<file path="config.mk">
export PLATFORM = ihp-sg13g2
export DESIGN_NAME = mul_div_unit
export DESIGN_NICKNAME = d
export VERILOG_FILES = /design/src/rtl/mul_div_unit.sv
export SDC_FILE = /design/constraint.sdc
export NUM_CORES = 1
export LEC_CHECK = 0
export BUFFER_PORTS_ARGS = -buffer_cell sg13g2_buf_2
export CORE_ASPECT_RATIO = 1.2
export CORE_MARGIN = 18
export CORE_UTILIZATION = 55
export CTS_CLUSTER_SIZE = 7
export DETAILED_ROUTE_END_ITERATION = 7
export GPL_ROUTABILITY_DRIVEN = 1
export GPL_TIMING_DRIVEN = 0
export PLACE_DENSITY_LB_ADDON = 0.3
export SLEW_MARGIN = 20
export SYNTH_ARGS = -nofsm -noshare
export SYNTH_HDL_FRONTEND = slang
export SYNTH_SLANG_ARGS = --single-unit
export TNS_END_PERCENT = 100
</file>
<file path="constraint.sdc">
create_clock -name clk -period 8.5 [get_ports clk]
set_input_delay 1.275 -clock clk [delete_from_list [all_inputs] [get_ports clk]]
set_output_delay 1.275 -clock clk [all_outputs]
set_load 0.03 [all_outputs]
</file>
<file path="src/rtl/mul_div_unit.sv">
// rtl/mul_div_unit.sv - iterative RV32M-style multiply/divide unit, one bit per cycle
// Magnitudes are iterated; sign correction happens in a single FIX cycle.
module mul_div_unit #(
  parameter int XLEN      = 32,
  parameter int EARLY_OUT = 1
) (
  input  logic            clk,
  input  logic            rst_n,
  input  logic            flush,
  input  logic            in_valid,
  output logic            in_ready,
  input  logic [2:0]      op,
  input  logic [XLEN-1:0] a,
  input  logic [XLEN-1:0] b,
  output logic            out_valid,
  input  logic            out_ready,
  output logic [XLEN-1:0] result,
  output logic            busy
);

  localparam int CW = $clog2(XLEN);

  localparam logic [2:0] OP_MUL    = 3'b000;
  localparam logic [2:0] OP_MULH   = 3'b001;
  localparam logic [2:0] OP_MULHSU = 3'b010;
  localparam logic [2:0] OP_MULHU  = 3'b011;
  localparam logic [2:0] OP_DIV    = 3'b100;
  localparam logic [2:0] OP_DIVU   = 3'b101;
  localparam logic [2:0] OP_REM    = 3'b110;

  typedef enum logic [1:0] {
    S_IDLE = 2'd0,
    S_BUSY = 2'd1,
    S_FIX  = 2'd2,
    S_DONE = 2'd3
  } state_t;

  state_t r_state;
  state_t w_state_next;

  logic [2:0]      r_op;
  logic            r_neg;
  logic            r_rem_neg;
  logic            r_dz;
  logic [XLEN:0]   r_hi;
  logic [XLEN-1:0] r_lo;
  logic [XLEN-1:0] r_opnd;
  logic [CW-1:0]   r_count;
  logic [XLEN-1:0] r_result;

  logic            w_is_div;
  logic            w_a_signed;
  logic            w_b_signed;
  logic            w_a_neg;
  logic            w_b_neg;
  logic [XLEN-1:0] w_a_mag;
  logic [XLEN-1:0] w_b_mag;
  logic [XLEN-1:0] w_int_min;
  logic            w_b_zero;
  logic            w_ovf;
  logic            w_early;
  logic            w_accept;
  logic [XLEN-1:0] w_early_res;

  assign w_is_div   = op[2];
  assign w_a_signed = (op == OP_MULH) || (op == OP_MULHSU) || (op == OP_DIV) || (op == OP_REM);
  assign w_b_signed = (op == OP_MULH) || (op == OP_DIV) || (op == OP_REM);
  assign w_a_neg    = w_a_signed && a[XLEN-1];
  assign w_b_neg    = w_b_signed && b[XLEN-1];
  assign w_a_mag    = w_a_neg ? -a : a;
  assign w_b_mag    = w_b_neg ? -b : b;
  assign w_int_min  = {1'b1, {(XLEN-1){1'b0}}};
  assign w_b_zero   = (b == '0);
  assign w_ovf      = ((op == OP_DIV) || (op == OP_REM)) && (a == w_int_min) && (b == '1);
  assign w_early    = (EARLY_OUT != 0) && w_is_div && (w_b_zero || w_ovf);
  assign w_accept   = in_valid && (r_state == S_IDLE) && !flush;

  // op[1] selects the remainder among the divide ops
  assign w_early_res = w_b_zero ? (op[1] ? a : '1) : (op[1] ? '0 : w_int_min);

  // Multiply step: conditional add into the upper half, then shift right.
  logic [XLEN:0]   w_add_sum;
  assign w_add_sum = r_hi + {1'b0, (r_lo[0] ? r_opnd : '0)};

  // Divide step: shift next dividend bit in, keep the trial difference if non-negative.
  logic [XLEN:0]   w_shift;
  logic [XLEN+1:0] w_trial;
  logic            w_qbit;
  assign w_shift = {r_hi[XLEN-1:0], r_lo[XLEN-1]};
  assign w_trial = {1'b0, w_shift} - {2'b00, r_opnd};
  assign w_qbit  = !w_trial[XLEN+1];

  logic [2*XLEN-1:0] w_prod;
  logic [2*XLEN-1:0] w_prod_s;
  logic [XLEN-1:0]   w_quo;
  logic [XLEN-1:0]   w_rem;
  logic [XLEN-1:0]   w_fix_res;

  assign w_prod   = {r_hi[XLEN-1:0], r_lo};
  assign w_prod_s = r_neg ? -w_prod : w_prod;
  assign w_quo    = r_dz ? '1 : (r_neg ? -r_lo : r_lo);
  assign w_rem    = r_rem_neg ? -r_hi[XLEN-1:0] : r_hi[XLEN-1:0];

  always_comb begin
    w_fix_res = w_rem;
    case (r_op)
      OP_MUL:                       w_fix_res = w_prod_s[XLEN-1:0];
      OP_MULH, OP_MULHSU, OP_MULHU: w_fix_res = w_prod_s[2*XLEN-1:XLEN];
      OP_DIV, OP_DIVU:              w_fix_res = w_quo;
      default:                      w_fix_res = w_rem;
    endcase
  end

  always_ff @(posedge clk or negedge rst_n) begin
    if (!rst_n) begin
      r_state <= S_IDLE;
    end else begin
      r_state <= w_state_next;
    end
  end

  always_comb begin
    w_state_next = r_state;
    in_ready     = 1'b0;
    out_valid    = 1'b0;
    busy         = 1'b1;
    case (r_state)
      S_IDLE: begin
        in_ready = 1'b1;
        busy     = 1'b0;
        if (w_accept) begin
          w_state_next = w_early ? S_DONE : S_BUSY;
        end
      end
      S_BUSY: begin
        if (r_count == '0) begin
          w_state_next = S_FIX;
        end
      end
      S_FIX: begin
        w_state_next = S_DONE;
      end
      S_DONE: begin
        out_valid = 1'b1;
        if (out_ready) begin
          w_state_next = S_IDLE;
        end
      end
      default: begin
        w_state_next = S_IDLE;
      end
    endcase
    // A pipeline kill overrides every other transition, including a completing handshake
    if (flush) begin
      w_state_next = S_IDLE;
    end
  end

  always_ff @(posedge clk or negedge rst_n) begin
    if (!rst_n) begin
      r_op      <= '0;
      r_neg     <= 1'b0;
      r_rem_neg <= 1'b0;
      r_dz      <= 1'b0;
      r_hi      <= '0;
      r_lo      <= '0;
      r_opnd    <= '0;
      r_count   <= '0;
      r_result  <= '0;
    end else if (w_accept) begin
      r_op      <= op;
      r_neg     <= w_a_neg ^ w_b_neg;
      r_rem_neg <= w_a_neg;
      r_dz      <= w_is_div && w_b_zero;
      r_hi      <= '0;
      r_lo      <= w_is_div ? w_a_mag : w_b_mag;
      r_opnd    <= w_is_div ? w_b_mag : w_a_mag;
      r_count   <= CW'(XLEN - 1);
      if (w_early) begin
        r_result <= w_early_res;
      end
    end else if (!flush) begin
      if (r_state == S_BUSY) begin
        if (r_op[2]) begin
          r_hi <= w_qbit ? w_trial[XLEN:0] : w_shift;
          r_lo <= {r_lo[XLEN-2:0], w_qbit};
        end else begin
          r_hi <= {1'b0, w_add_sum[XLEN:1]};
          r_lo <= {w_add_sum[0], r_lo[XLEN-1:1]};
        end
        if (r_count != '0) begin
          r_count <= r_count - CW'(1);
        end
      end
      if (r_state == S_FIX) begin
        r_result <= w_fix_res;
      end
    end
  end

  assign result = r_result;

endmodule
</file>
Word-level counts from Yosys, hierarchy flattened
Index checks and enable logic that the tools add are counted.
{"block": "totals", "word_cells": 108, "latchBits": 0, "n_memories": 0, "reg_bits": 142, "ramBits": 0, "input_bits": 72, "mem_bits_ro": 0}
{"block": "op_classes", "n_reduce_logical": 31, "n_mux": 39, "shifts": 0, "multipliers": 0, "eq_ne": 19, "magnitude_cmp": 0, "n_bitwise": 1, "n_addsub": 8, "n_div": 0}
{"operator": "$mux 32", "count": 19}
{"operator": "$mux 33", "count": 5}
{"operator": "$neg 32->32", "count": 4}
{"operator": "$pmux 32 s3", "count": 1}
{"operator": "$eq 32x32->1 const B", "count": 2}
{"operator": "$mux 64", "count": 1}
{"operator": "$neg 64->64", "count": 1}
{"operator": "$sub 33x32->34", "count": 1}
{"operator": "$add 33x32->33", "count": 1}
{"operator": "$logic_not 32->1", "count": 1}
{"operator": "$mux 5", "count": 4}
{"operator": "$eq 3x3->1 const B", "count": 4}
{"operator": "$mux 2", "count": 5}
{"operator": "$eq 3x2->1 const B", "count": 3}
{"operator": "$ne 3x3->1 const B", "count": 3}
{"operator": "$reduce_and 3->1", "count": 3}
{"operator": "$logic_and 1x1->1", "count": 8}
{"operator": "$pmux 2 s4", "count": 1}
{"operator": "$logic_or 1x1->1", "count": 7}
{"operator": "$eq 3x1->1 const B", "count": 2}
{"operator": "$reduce_bool 2->1", "count": 3}
{"operator": "$logic_not 5->1", "count": 1}
{"operator": "$reduce_bool 5->1", "count": 1}
{"operator": "$sub 5x1->5 const B", "count": 1}
{"operator": "12 further kinds", "count": 16}

Longest topological paths before layout
Gate-level depths: netlist of run 1.
{"block": "depth", "ltp_word": 10, "ltp_mapped": 20}

Worst setup path before layout of run 1
Ideal clock, no wire load.
{"block": "synth_path", "kind": "input -> register", "startpoint": "in b[1]", "endpoint": "reg r_result[28], in the netlist result[28]", "required_ns": 8.371, "cell_stages": 18, "t_arrival_ns": 3.548, "n_path_buf": 4, "slack_ns": 4.823, "setup_time_ns": 0.129, "cell_sequence": "buf_8 -> nor4_2 -> nand4_1 -> nor4_2 -> nand3_1 -> or3_1 -> buf_4 -> nor4_2 -> nand4_1 -> nor3_2 -> nor2b_2 -> a22oi_1 -> o21ai_1 -> and2_1 -> buf_2 -> buf_8 -> mux2_1 -> o21ai_1"}
{"block": "synth_between", "elab_chain_len": 6, "elab_cells_between_ends": 10}
{"item": "from (decl)", "line_no": "14", "source": "input logic [XLEN-1:0] b,"}
{"item": "$eq 32x32->1", "line_no": "74", "source": "assign w_ovf = ((op == OP_DIV) || (op == OP_REM)) && (a == w_int_min) && (b == '1);"}
{"item": "$logic_and 1x1->1", "line_no": "74"}
{"item": "$logic_or 1x1->1", "line_no": "75", "source": "assign w_early = (EARLY_OUT != 0) && w_is_div && (w_b_zero || w_ovf);"}
{"item": "$logic_and 1x1->1", "line_no": "75"}
{"item": "$ne 2x2->1 (no source line)"}
{"item": "$reduce_and 3->1 (no source line)"}
{"item": "to (signal assigned)", "line_no": "180", "source": "r_result <= w_early_res;"}
{"item": "to (signal assigned)", "line_no": "196", "source": "r_result <= w_fix_res;"}
{"item": "to (decl)", "line_no": "49", "source": "logic [XLEN-1:0] r_result;"}
Several ways; a longest one is shown, not always the timed one. The select of a mux whose other input is x is not followed.
A chain may end at the register's enable or synchronous reset.

Final worst setup path of run 1
{"block": "layout_path", "startpoint": "in a[1]", "endpoint": "reg r_result[8], in the netlist result[8]"}
{"block": "layout_between", "elab_chain_len": 7}
{"item": "from (decl)", "line_no": "13", "source": "input logic [XLEN-1:0] a,"}
{"item": "$eq 32x32->1", "line_no": "74"}
{"item": "$logic_and 1x1->1 (2 in a row)", "line_no": "74"}
{"item": "$logic_or 1x1->1", "line_no": "75"}
{"item": "$logic_and 1x1->1", "line_no": "75"}
{"item": "$ne 2x2->1 (no source line)"}
{"item": "$reduce_and 3->1 (no source line)"}
No other way between the ends.

==> results of run 1 <==
worst min-delay path, stage by stage (launching register included):
cell      delay (ns)
dfrbpq_1        0.17
nand2_1         0.04
o21ai_1         0.04
where the power goes:
group          switching [µW]  internal, µW  total, µW
Clock                     274           564        839
Sequential               51.9          1250       1300
Combinational            1570           920       2490
Total                    1890          2730       4630
how the worst max path moves through the flow:
stage	end	slack, ns	cells past startpoint
floorplan	result[28]$_DFFE_PN0P_	4.82	18
CTS	result[8]$_DFFE_PN0P_	4.21	18
global route	result[14]$_DFFE_PN0P_	3.93	18
finish	result[8]$_DFFE_PN0P_	4.20	18
detailed placement	result[8]$_DFFE_PN0P_	3.81	18
global placement	result[15]$_DFFE_PN0P_	4.19	18
layout make-up:
cell class | count | area [µm²]
clock buffer | 49 | 1500
timing repair buffer | 250 | 1940
multi-input combinational | 1761 | 18200
sequential | 142 | 6960
buffer | 319 | 2460
fill | 2785 | 18900
clock inverter | 14 | 76.2
inverter | 94 | 512
sequential cells by signal, summed over array words and instances, names as in the netlist:
signal     flops
r_lo          32
r_op           3
r_rem_neg      1
r_dz           1
r_neg          1
r_hi          33
result        32
r_opnd        32
r_count        5
r_state        2
through the flow:
step	setup slack [ns]	cells	hold WS [ns]	utilization
CTS	4.21	2629	0.290	0.626
detailed placement	3.81	2566	0.281	0.595
floorplan	4.82	2316	0.270	-
finish	4.20	2629	0.289	0.626
global route	3.93	2629	0.306	0.626
global placement	4.19	2387	0.276	0.569
cell usage in the layout, fill, tap and decap left out, types with 10 or more instances in the layout:
cell and instances:
buf_1 476, o21ai_1 329, nand2_1 252, xnor2_1 208, nor2_1 176, a21oi_1 157
dfrbpq_1 142, inv_1 108, buf_2 82, mux2_1 74, a22oi_1 70, xor2_1 60
a221oi_1 57, nand2b_1 55, nand3_1 52, nor3_1 45, and2_1 42, buf_8 38
nor2b_1 31, or2_1 30, a21o_1 29, nand4_1 23, buf_16 16, nor4_1 14
and3_1 12, or3_1 12, or4_1 12, nand3b_1 10
logic make-up after synthesis:
kind of cell / after synthesis / share of synthesized area
and+or+nand+nor: 777 / 0.236
buffers and inverters: 413 / 0.106
xor gates and xnor gates: 268 / 0.138
DFF: 142 / 0.247
AOI/OAI and AO/OA: 642 / 0.226
muxes: 74 / 0.0477
metal layers:
layer,GRT usage,vias to the layer above
Metal5,0,-
Metal4,0.0502,40
Metal3,0.238,1542
Metal2,0.396,8602
Metal1,-,8535
==> flow_summary.json, run 1 <==
{
  "crit_start": "a[1]",
  "cap_violations": 0,
  "yosysTopAreaCell": "dfrbpq_1",
  "port_buffers": 71,
  "drive_gt1_frac": 0.0574,
  "fin_crit_sh": 0.506,
  "yosys_warnings": 1,
  "slew_viol_final": 0,
  "globalRouteOverflowTotal": 0,
  "first_pass_iters": 5,
  "grt_util_all_layers": 0.166,
  "synthMostInstantiatedCell": "o21ai_1",
  "wl_metal4_mm": 15.5,
  "cts_buffers": 49,
  "grt_pass1_vias": 17459,
  "root_buffer": "buf_8",
  "synthCells": 2316,
  "wire_per_inst_um": 33.3,
  "layout.nets": 2689,
  "power_uw": 4630,
  "grt_pass1_wl_mm": 128,
  "nWellTaps": 0,
  "start_util": 0.557,
  "place_hpwl_mm": 72.6,
  "setup_viol": 0,
  "grt_start_max_net_pins": 17,
  "cts_resized": 0,
  "rows": 65,
  "metal3WireLength_mm": 35.3,
  "clk_pin_slew_worst_paths_ns": 0.02,
  "ys_top_cells_by_count": "o21ai_1, buf_1, nand2_1, xnor2_1, nor2_1",
  "clock_latency_ns": 0.39,
  "powerDensity_nw_per_um2": 146,
  "die_w_um": 243,
  "critical_path_peak_fanout": 8,
  "ys_seq_elements": 142,
  "worstMarginPinSlew_ns": 0.789,
  "final_area_um2": 31700,
  "drt_wl_total_mm": 87.6,
  "crit_slowest_cell": "buf_1",
  "antenna_left": 0,
  "min_to": "result[9]$_DFFE_PN0P_",
  "hp-class": "reg -> reg",
  "synth_area_leaders": "dfrbpq_1, xnor2_1, o21ai_1",
  "diodes": 0,
  "ff2ff_setup_slack_ns": 4.76,
  "synthFlopType": "dfrbpq_1",
  "reg2reg_from": "r_lo[0]$_DFFE_PN0P_",
  "p_leak_uw": 1.35,
  "coreArea_um2": 50600,
  "tns_ns": 0,
  "critPathBufInv": 5,
  "routedLengthmetal2_mm": 36.5,
  "hold_path_depth": 2,
  "viasPerCell": 7.12,
  "required_ns": 8.76,
  "post_dp_cell_area_um2": 30100,
  "fin_skew_ns": 0.0191,
  "dieArea_um2": 68900,
  "yosysTopAreaCellShare": 0.247,
  "hold_violations": 0,
  "violations": "fanout limit",
  "rsz0062_at_grt": "false",
  "vias": 18719,
  "ir_drop_mv": 3.69,
  "period_needed_ns": 4.30,
  "crit_path_start_kind": "primary input",
  "relSlewSlack": 0.685,
  "clockBufferDepth": 3,
  "synth_area_um2": 28200,
  "worstReg2RegEnd": "r_hi[30]$_DFFE_PN0P_",
  "slowest_delay_ns": 0.35,
  "seq_area_frac_synth": 0.247,
  "path_class": "in -> reg",
  "drv_fanout": 1,
  "path_cells": "buf_2 > or4_1 > buf_1 > nor4_2 > nand4_1 > nor4_2 > nand3b_1 > nor2_1 > nand3_1 > nor3_1 > nor2b_1 > a22oi_1 > o21ai_1 > and2_1 > buf_2 > buf_8 > buf_1 > mux2_1",
  "dr.max_layer_used": "Metal5",
  "ios": 107,
  "cts_setup_buffers": 0,
  "drc": 0,
  "ctsHoldBuffers": 0,
  "tritoncts": "built",
  "critPathArrivalTime_ns": 4.56,
  "drt_iter0_markers": 2082,
  "area_delta_synth_final_pct": 12.5,
  "status": "complete, but fails checks",
  "fmax_ghz": 0.233,
  "cts.sinks": 142,
  "synth_area_per_cell_um2": 12.2,
  "reg2regPathDepth": 20,
  "cp-end-kind": "flip-flop",
  "antenna_found_initial": 0,
  "hp-start": "result[9]$_DFFE_PN0P_",
  "synth_nets": 2388,
  "synth_cell_types": 32,
  "gp_congestion": 0.601,
  "crit_family": "simple AND/OR/NAND/NOR gates",
  "cts-htree-levels": 5,
  "fp.dieH_um": 284
}
(Power assumes the default switching activity.)
==> run 2, diff against run 1 <==
Clock period 8.5 ns to 3.8 ns, I/O delays scaled along.
==> run 2 against run 1 <==
- the run still ends with fanout limit unresolved
- flip-flop and latch count unchanged
- global-route usage unchanged
- total power increased by 120%
- via count shrank 0.19%
- critical path depth rose by 4
- non-clock buffer count is the same
- critical path type is now reg -> reg
- critical endpoint is now result[1]$_DFFE_PN0P_
==> flow_summary.json, run 2 (same netlist as run 1, synthesis figures left out) <==
{
  "grt_start_max_net_pins": 17,
  "n_fill_cell": 2782,
  "final_common_cell": "buf_1",
  "hold_violations": 0,
  "rsz0062_at_grt": "false",
  "coreArea_um2": 50600,
  "drc": 0,
  "first_pass_iters": 5,
  "grt_pass1_wl_mm": 128,
  "tritoncts": "built",
  "rows": 65,
  "slew_viol_final": 0,
  "layout.nets": 2689,
  "viasPerCell": 7.11,
  "violations": "fanout limit",
  "reg2regPathDepth": 22,
  "antenna_left": 0,
  "antenna_found_initial": 0,
  "drv_fanout": 1,
  "cts-htree-levels": 5,
  "cp-end-kind": "flip-flop",
  "die_w_um": 243,
  "globalRouteOverflowTotal": 0,
  "final_core_util": 0.626,
  "layout_common_cells": "buf_1, o21ai_1, nand2_1",
  "power_uw": 10400,
  "place_hpwl_mm": 72.6,
  "grt_util_all_layers": 0.166,
  "vias": 18683,
  "area_delta_synth_final_pct": 12.6,
  "port_buffers": 71,
  "regMostFlops": "r_hi",
  "fmax_ghz": 0.273,
  "wire_per_inst_um": 33.4,
  "clk_pin_slew_worst_paths_ns": 0.03,
  "crit_path_start_kind": "flip-flop",
  "hold_path_depth": 2,
  "worstMarginPinSlew_ns": 0.746,
  "drt_iter0_markers": 2054,
  "drt_wl_total_mm": 87.7,
  "setup_ws_ns": 0.131,
  "grt_pass1_vias": 17459,
  "largest_reg_flops": 33,
  "period_needed_ns": 3.67,
  "critical_path_peak_fanout": 8,
  "diodes": 0,
  "status": "complete, but fails checks",
  "cap_violations": 0,
  "dieArea_um2": 68900,
  "p_leak_uw": 1.35,
  "cts.sinks": 142,
  "ir_drop_mv": 8.31,
  "clockBufferDepth": 3,
  "relSlewSlack": 0.703,
  "root_buffer": "buf_8",
  "drive_gt1_frac": 0.0590,
  "ios": 107,
  "fp.dieH_um": 284,
  "fin_skew_ns": 0.0192,
  "cts_buffers": 49,
  "cts_setup_buffers": 0,
  "preCtsSetupSlack_ns": -0.183,
  "hp-class": "reg -> reg",
  "gp_congestion": 0.601,
  "fin_crit_sh": 0.966,
  "powerDensity_nw_per_um2": 327,
  "setup_viol": 0,
  "clock_latency_ns": 0.39,
  "required_ns": 4.03,
  "nWellTaps": 0,
  "start_util": 0.557,
  "path_class": "reg -> reg",
  "critPathArrivalTime_ns": 3.90
}
[run 2: cell types whose count changed in the layout (fill, tap and decap cells not counted)]
cell	change
a21oi_2	+1
a21oi_1	-1
buf_1	-2
inv_2	+1
buf_2	+2
inv_1	-1
[run 2: critical path, stage by stage (launching register included)]
cell and delay, ns:
dfrbpq_1 0.17, buf_1 0.11, nor4_2 0.23, nand3_1 0.12
buf_1 0.13, or4_1 0.19, buf_1 0.09, or3_1 0.13
buf_1 0.10, nor3_2 0.14, nand2_1 0.21, or4_1 0.23
buf_4 0.10, or3_1 0.17, buf_1 0.10, buf_1 0.18
buf_2 0.14, buf_1 0.17, o21ai_1 0.14, xor2_1 0.09
o21ai_1 0.19, a22oi_1 0.24, o21ai_1 0.16
[run 2: path summary, 6_finish.rpt]
check | from | endpoint | slack (ns)
worst max-delay path | r_lo[0]$_DFFE_PN0P_ | result[1]$_DFFE_PN0P_ | 0.13
worst min-delay path | result[9]$_DFFE_PN0P_ | result[9]$_DFFE_PN0P_ | 0.29
worst max register to register | r_lo[0]$_DFFE_PN0P_ | result[1]$_DFFE_PN0P_ | 0.13
worst min register to register | result[9]$_DFFE_PN0P_ | result[9]$_DFFE_PN0P_ | 0.29
max in group asynchronous | rst_n | r_opnd[1]$_DFFE_PN0P_ | 2.44
min in group asynchronous | rst_n | r_opnd[18]$_DFFE_PN0P_ | 0.89
[run 2: power by group]
group	total [µW]	internal (µW)	switching (µW)
Sequential	2910	2790	115
Combinational	5570	2060	3510
Clock	1880	1260	617
[run 2: metrics by stage]
stage / setup TNS, ns / instance area (µm²) / hold WS, ns / cells
after detailed placement: -1.71 / 30100 / 0.281 / 2566
after global routing: 0 / 31700 / 0.303 / 2629
after global placement: 0 / 28800 / 0.276 / 2387
after CTS: 0 / 31700 / 0.290 / 2629
final: 0 / 31700 / 0.289 / 2629
after floorplan: 0 / 28200 / 0.270 / 2316
[run 2: metal layers]
layer	vias up	global-route usage	wire length, µm	part of all wire
Metal1	8529	-	-	-
Metal2	8598	0.396	37000	0.42
Metal3	1501	0.238	35200	0.40
Metal4	55	0.0502	15200	0.17
Metal5	-	0	301	0.0034
[run 2: timing repair]
item / in CTS / in global routing
endpoints found under the setup margin: 0 / 15
hold buffers: 0 / 0
resized for setup: 0 / 4
endpoints found under the hold margin: 0 / 0
[run 2: cell type report]
cell class	count	area [µm²]	share of cell area
plain buffers	319	2460	0.0776
clock buffers	49	1500	0.0475
clock inverters	14	76.2	0.00240
inverters	94	513	0.0162
multi-input cells	1761	18200	0.575
flip-flops and latches	142	6960	0.219
repair buffers	250	1950	0.0614
==> run 3, diff against run 2 <==
Settings changed: CORE_UTILIZATION 55 to 32.
==> run 3 against run 2 <==
- the run still ends with fanout limit unresolved
- total power up 7.9%
- setup slack worse by 0.0077 ns
- clock-buffer cell count unchanged
- flip-flop and latch count unchanged
- wire length up 8.9%
- sequential power about the same
- register-to-register slack about the same
- non-clock buffer count down 2
- global-route usage down 5.5 points
- highest routed layer unchanged
- utilization down 25 points
- clock skew down 0.0086 ns
- fmax down 0.21%
==> flow_summary.json, run 3 (same netlist as run 1, synthesis figures left out) <==
{
  "coreArea_um2": 86800,
  "final_area_um2": 32400,
  "antenna_found_initial": 0,
  "vias": 18421,
  "drt_wl_total_mm": 95.5,
  "power_frac_seq": 0.261,
  "first_pass_iters": 7,
  "grt_pass1_vias": 17246,
  "cap_violations": 0,
  "powerDensity_nw_per_um2": 345,
  "status": "complete, but fails checks",
  "cts.sinks": 142,
  "die_w_um": 307,
  "largest_reg_flops": 33,
  "globalRouteOverflowTotal": 0,
  "drive_gt1_frac": 0.0636,
  "p_clk_frac": 0.235,
  "slew_viol_final": 0,
  "drt_iter0_markers": 1808,
  "path_class": "reg -> reg",
  "cts_buffers": 49,
  "hp-class": "reg -> reg",
  "power_uw": 11200,
  "required_ns": 3.96,
  "start_util": 0.324,
  "rows": 85,
  "diodes": 0,
  "final_cells": 2627,
  "ios": 107,
  "clock_latency_ns": 0.30,
  "p_int_uw": 6740,
  "crit_path_start_kind": "flip-flop",
  "fp.dieH_um": 361,
  "tns_ns": 0,
  "p_leak_uw": 3.54,
  "worstMarginPinSlew_ns": 0.966,
  "place_hpwl_mm": 79.5,
  "layout_common_cells": "buf_1, o21ai_1, nand2_1",
  "rsz0062_at_grt": "false",
  "cp-end-kind": "flip-flop",
  "antenna_left": 0,
  "final_common_cell": "buf_1",
  "critPathArrivalTime_ns": 3.84,
  "grt_pass1_wl_mm": 136,
  "drc": 0,
  "period_needed_ns": 3.68,
  "critical_path_peak_fanout": 8,
  "drv_fanout": 1,
  "fin_crit_sh": 0.968,
  "ctsHoldBuffers": 0,
  "dpl.cell_count": 2562,
  "gp_congestion": 0.524,
  "dieArea_um2": 111000,
  "area_delta_synth_final_pct": 15.2,
  "wire_per_inst_um": 36.4,
  "viasPerCell": 7.01,
  "tritoncts": "built",
  "root_buffer": "buf_16",
  "grt_start_max_net_pins": 17,
  "setup_viol": 0,
  "switching_share": 0.396,
  "layout.nets": 2687,
  "post_dp_cell_area_um2": 30100,
  "port_buffers": 71,
  "hold_violations": 0,
  "ir_drop_mv": 6.60,
  "fin_skew_ns": 0.0106,
  "nWellTaps": 0,
  "clk_pin_slew_worst_paths_ns": 0.02,
  "grt_util_all_layers": 0.111,
  "violations": "fanout limit",
  "relSlewSlack": 0.615,
  "clockBufferDepth": 3,
  "p_sw_uw": 4430,
  "cts-htree-levels": 5,
  "fmax_ghz": 0.272,
  "regMostFlops": "r_hi",
  "pwr-share-comb": 0.505
}
-- run 3: routing by layer --
| metal | vias up | track usage | wire length, µm |
|---|---|---|---|
| Metal5 | - | 0 | 161 |
| Metal4 | 22 | 0.0168 | 11200 |
| Metal3 | 1103 | 0.161 | 38900 |
| Metal2 | 8768 | 0.278 | 45300 |
| Metal1 | 8528 | - | - |
-- run 3: worst max-delay path: stages (launching register included) --
cell	delay [ns]
dfrbpq_1	0.16
buf_1	0.12
nor4_2	0.22
nand3_1	0.14
buf_1	0.12
or4_1	0.19
buf_1	0.09
or3_1	0.13
buf_1	0.10
nor3_2	0.16
nand2_2	0.15
or4_1	0.21
buf_4	0.10
or3_1	0.15
buf_1	0.12
buf_2	0.16
buf_2	0.11
buf_1	0.20
o21ai_1	0.17
xnor2_1	0.11
o21ai_1	0.22
a22oi_1	0.29
o21ai_1	0.14
-- run 3: cell type report --
type | instances | area, µm²
Inverter | 94 | 513
Timing Repair Buffer | 248 | 1950
Fill cell | 5764 | 54400
Multi-Input combinational cell | 1761 | 18300
Clock buffer | 49 | 2220
Buffer | 319 | 2460
Sequential cell | 142 | 6960
Clock inverter | 14 | 76.2
-- run 3: power groups by stage --
stage,clock [µW],combinational (µW),sequential (µW)
global placement,0,5160,2930
floorplan,0,3650,3030
CTS,2620,5520,2920
finish,2620,5640,2910
global route,2700,6130,2950
detailed placement,0,5490,2930
-- run 3: path summary, 6_finish.rpt --
check                           depth (start not counted)                endpoint                  start  slack (ns)
max in group asynchronous                               5  r_opnd[16]$_DFFE_PN0P_                  rst_n        2.16
worst max register to register                         22   result[9]$_DFFE_PN0P_    r_lo[0]$_DFFE_PN0P_        0.12
worst max-delay path                                   22   result[9]$_DFFE_PN0P_    r_lo[0]$_DFFE_PN0P_        0.12
worst min register to register                          2   result[9]$_DFFE_PN0P_  result[9]$_DFFE_PN0P_        0.28
worst min-delay path                                    2   result[9]$_DFFE_PN0P_  result[9]$_DFFE_PN0P_        0.28
min in group asynchronous                               3  result[16]$_DFFE_PN0P_                  rst_n        0.90
-- run 3: through the flow --
step / utilization / hold slack, ns / setup slack [ns]
2_1_floorplan: - / 0.270 / 0.828
3_3_place_gp: 0.332 / 0.283 / 0.0681
3_5_place_dp: 0.346 / 0.280 / -0.315
4_1_cts: 0.373 / 0.285 / 0.00519
5_1_grt: 0.374 / 0.293 / 0.00752
6_report: 0.374 / 0.284 / 0.123
-- run 3: timing repair --
item                                   CTS  global route
endpoints found under the hold margin    0             0
setup buffers                            0             2
resized for setup                        1            14
pin swaps                                0             2
setup endpoints to repair                1            50
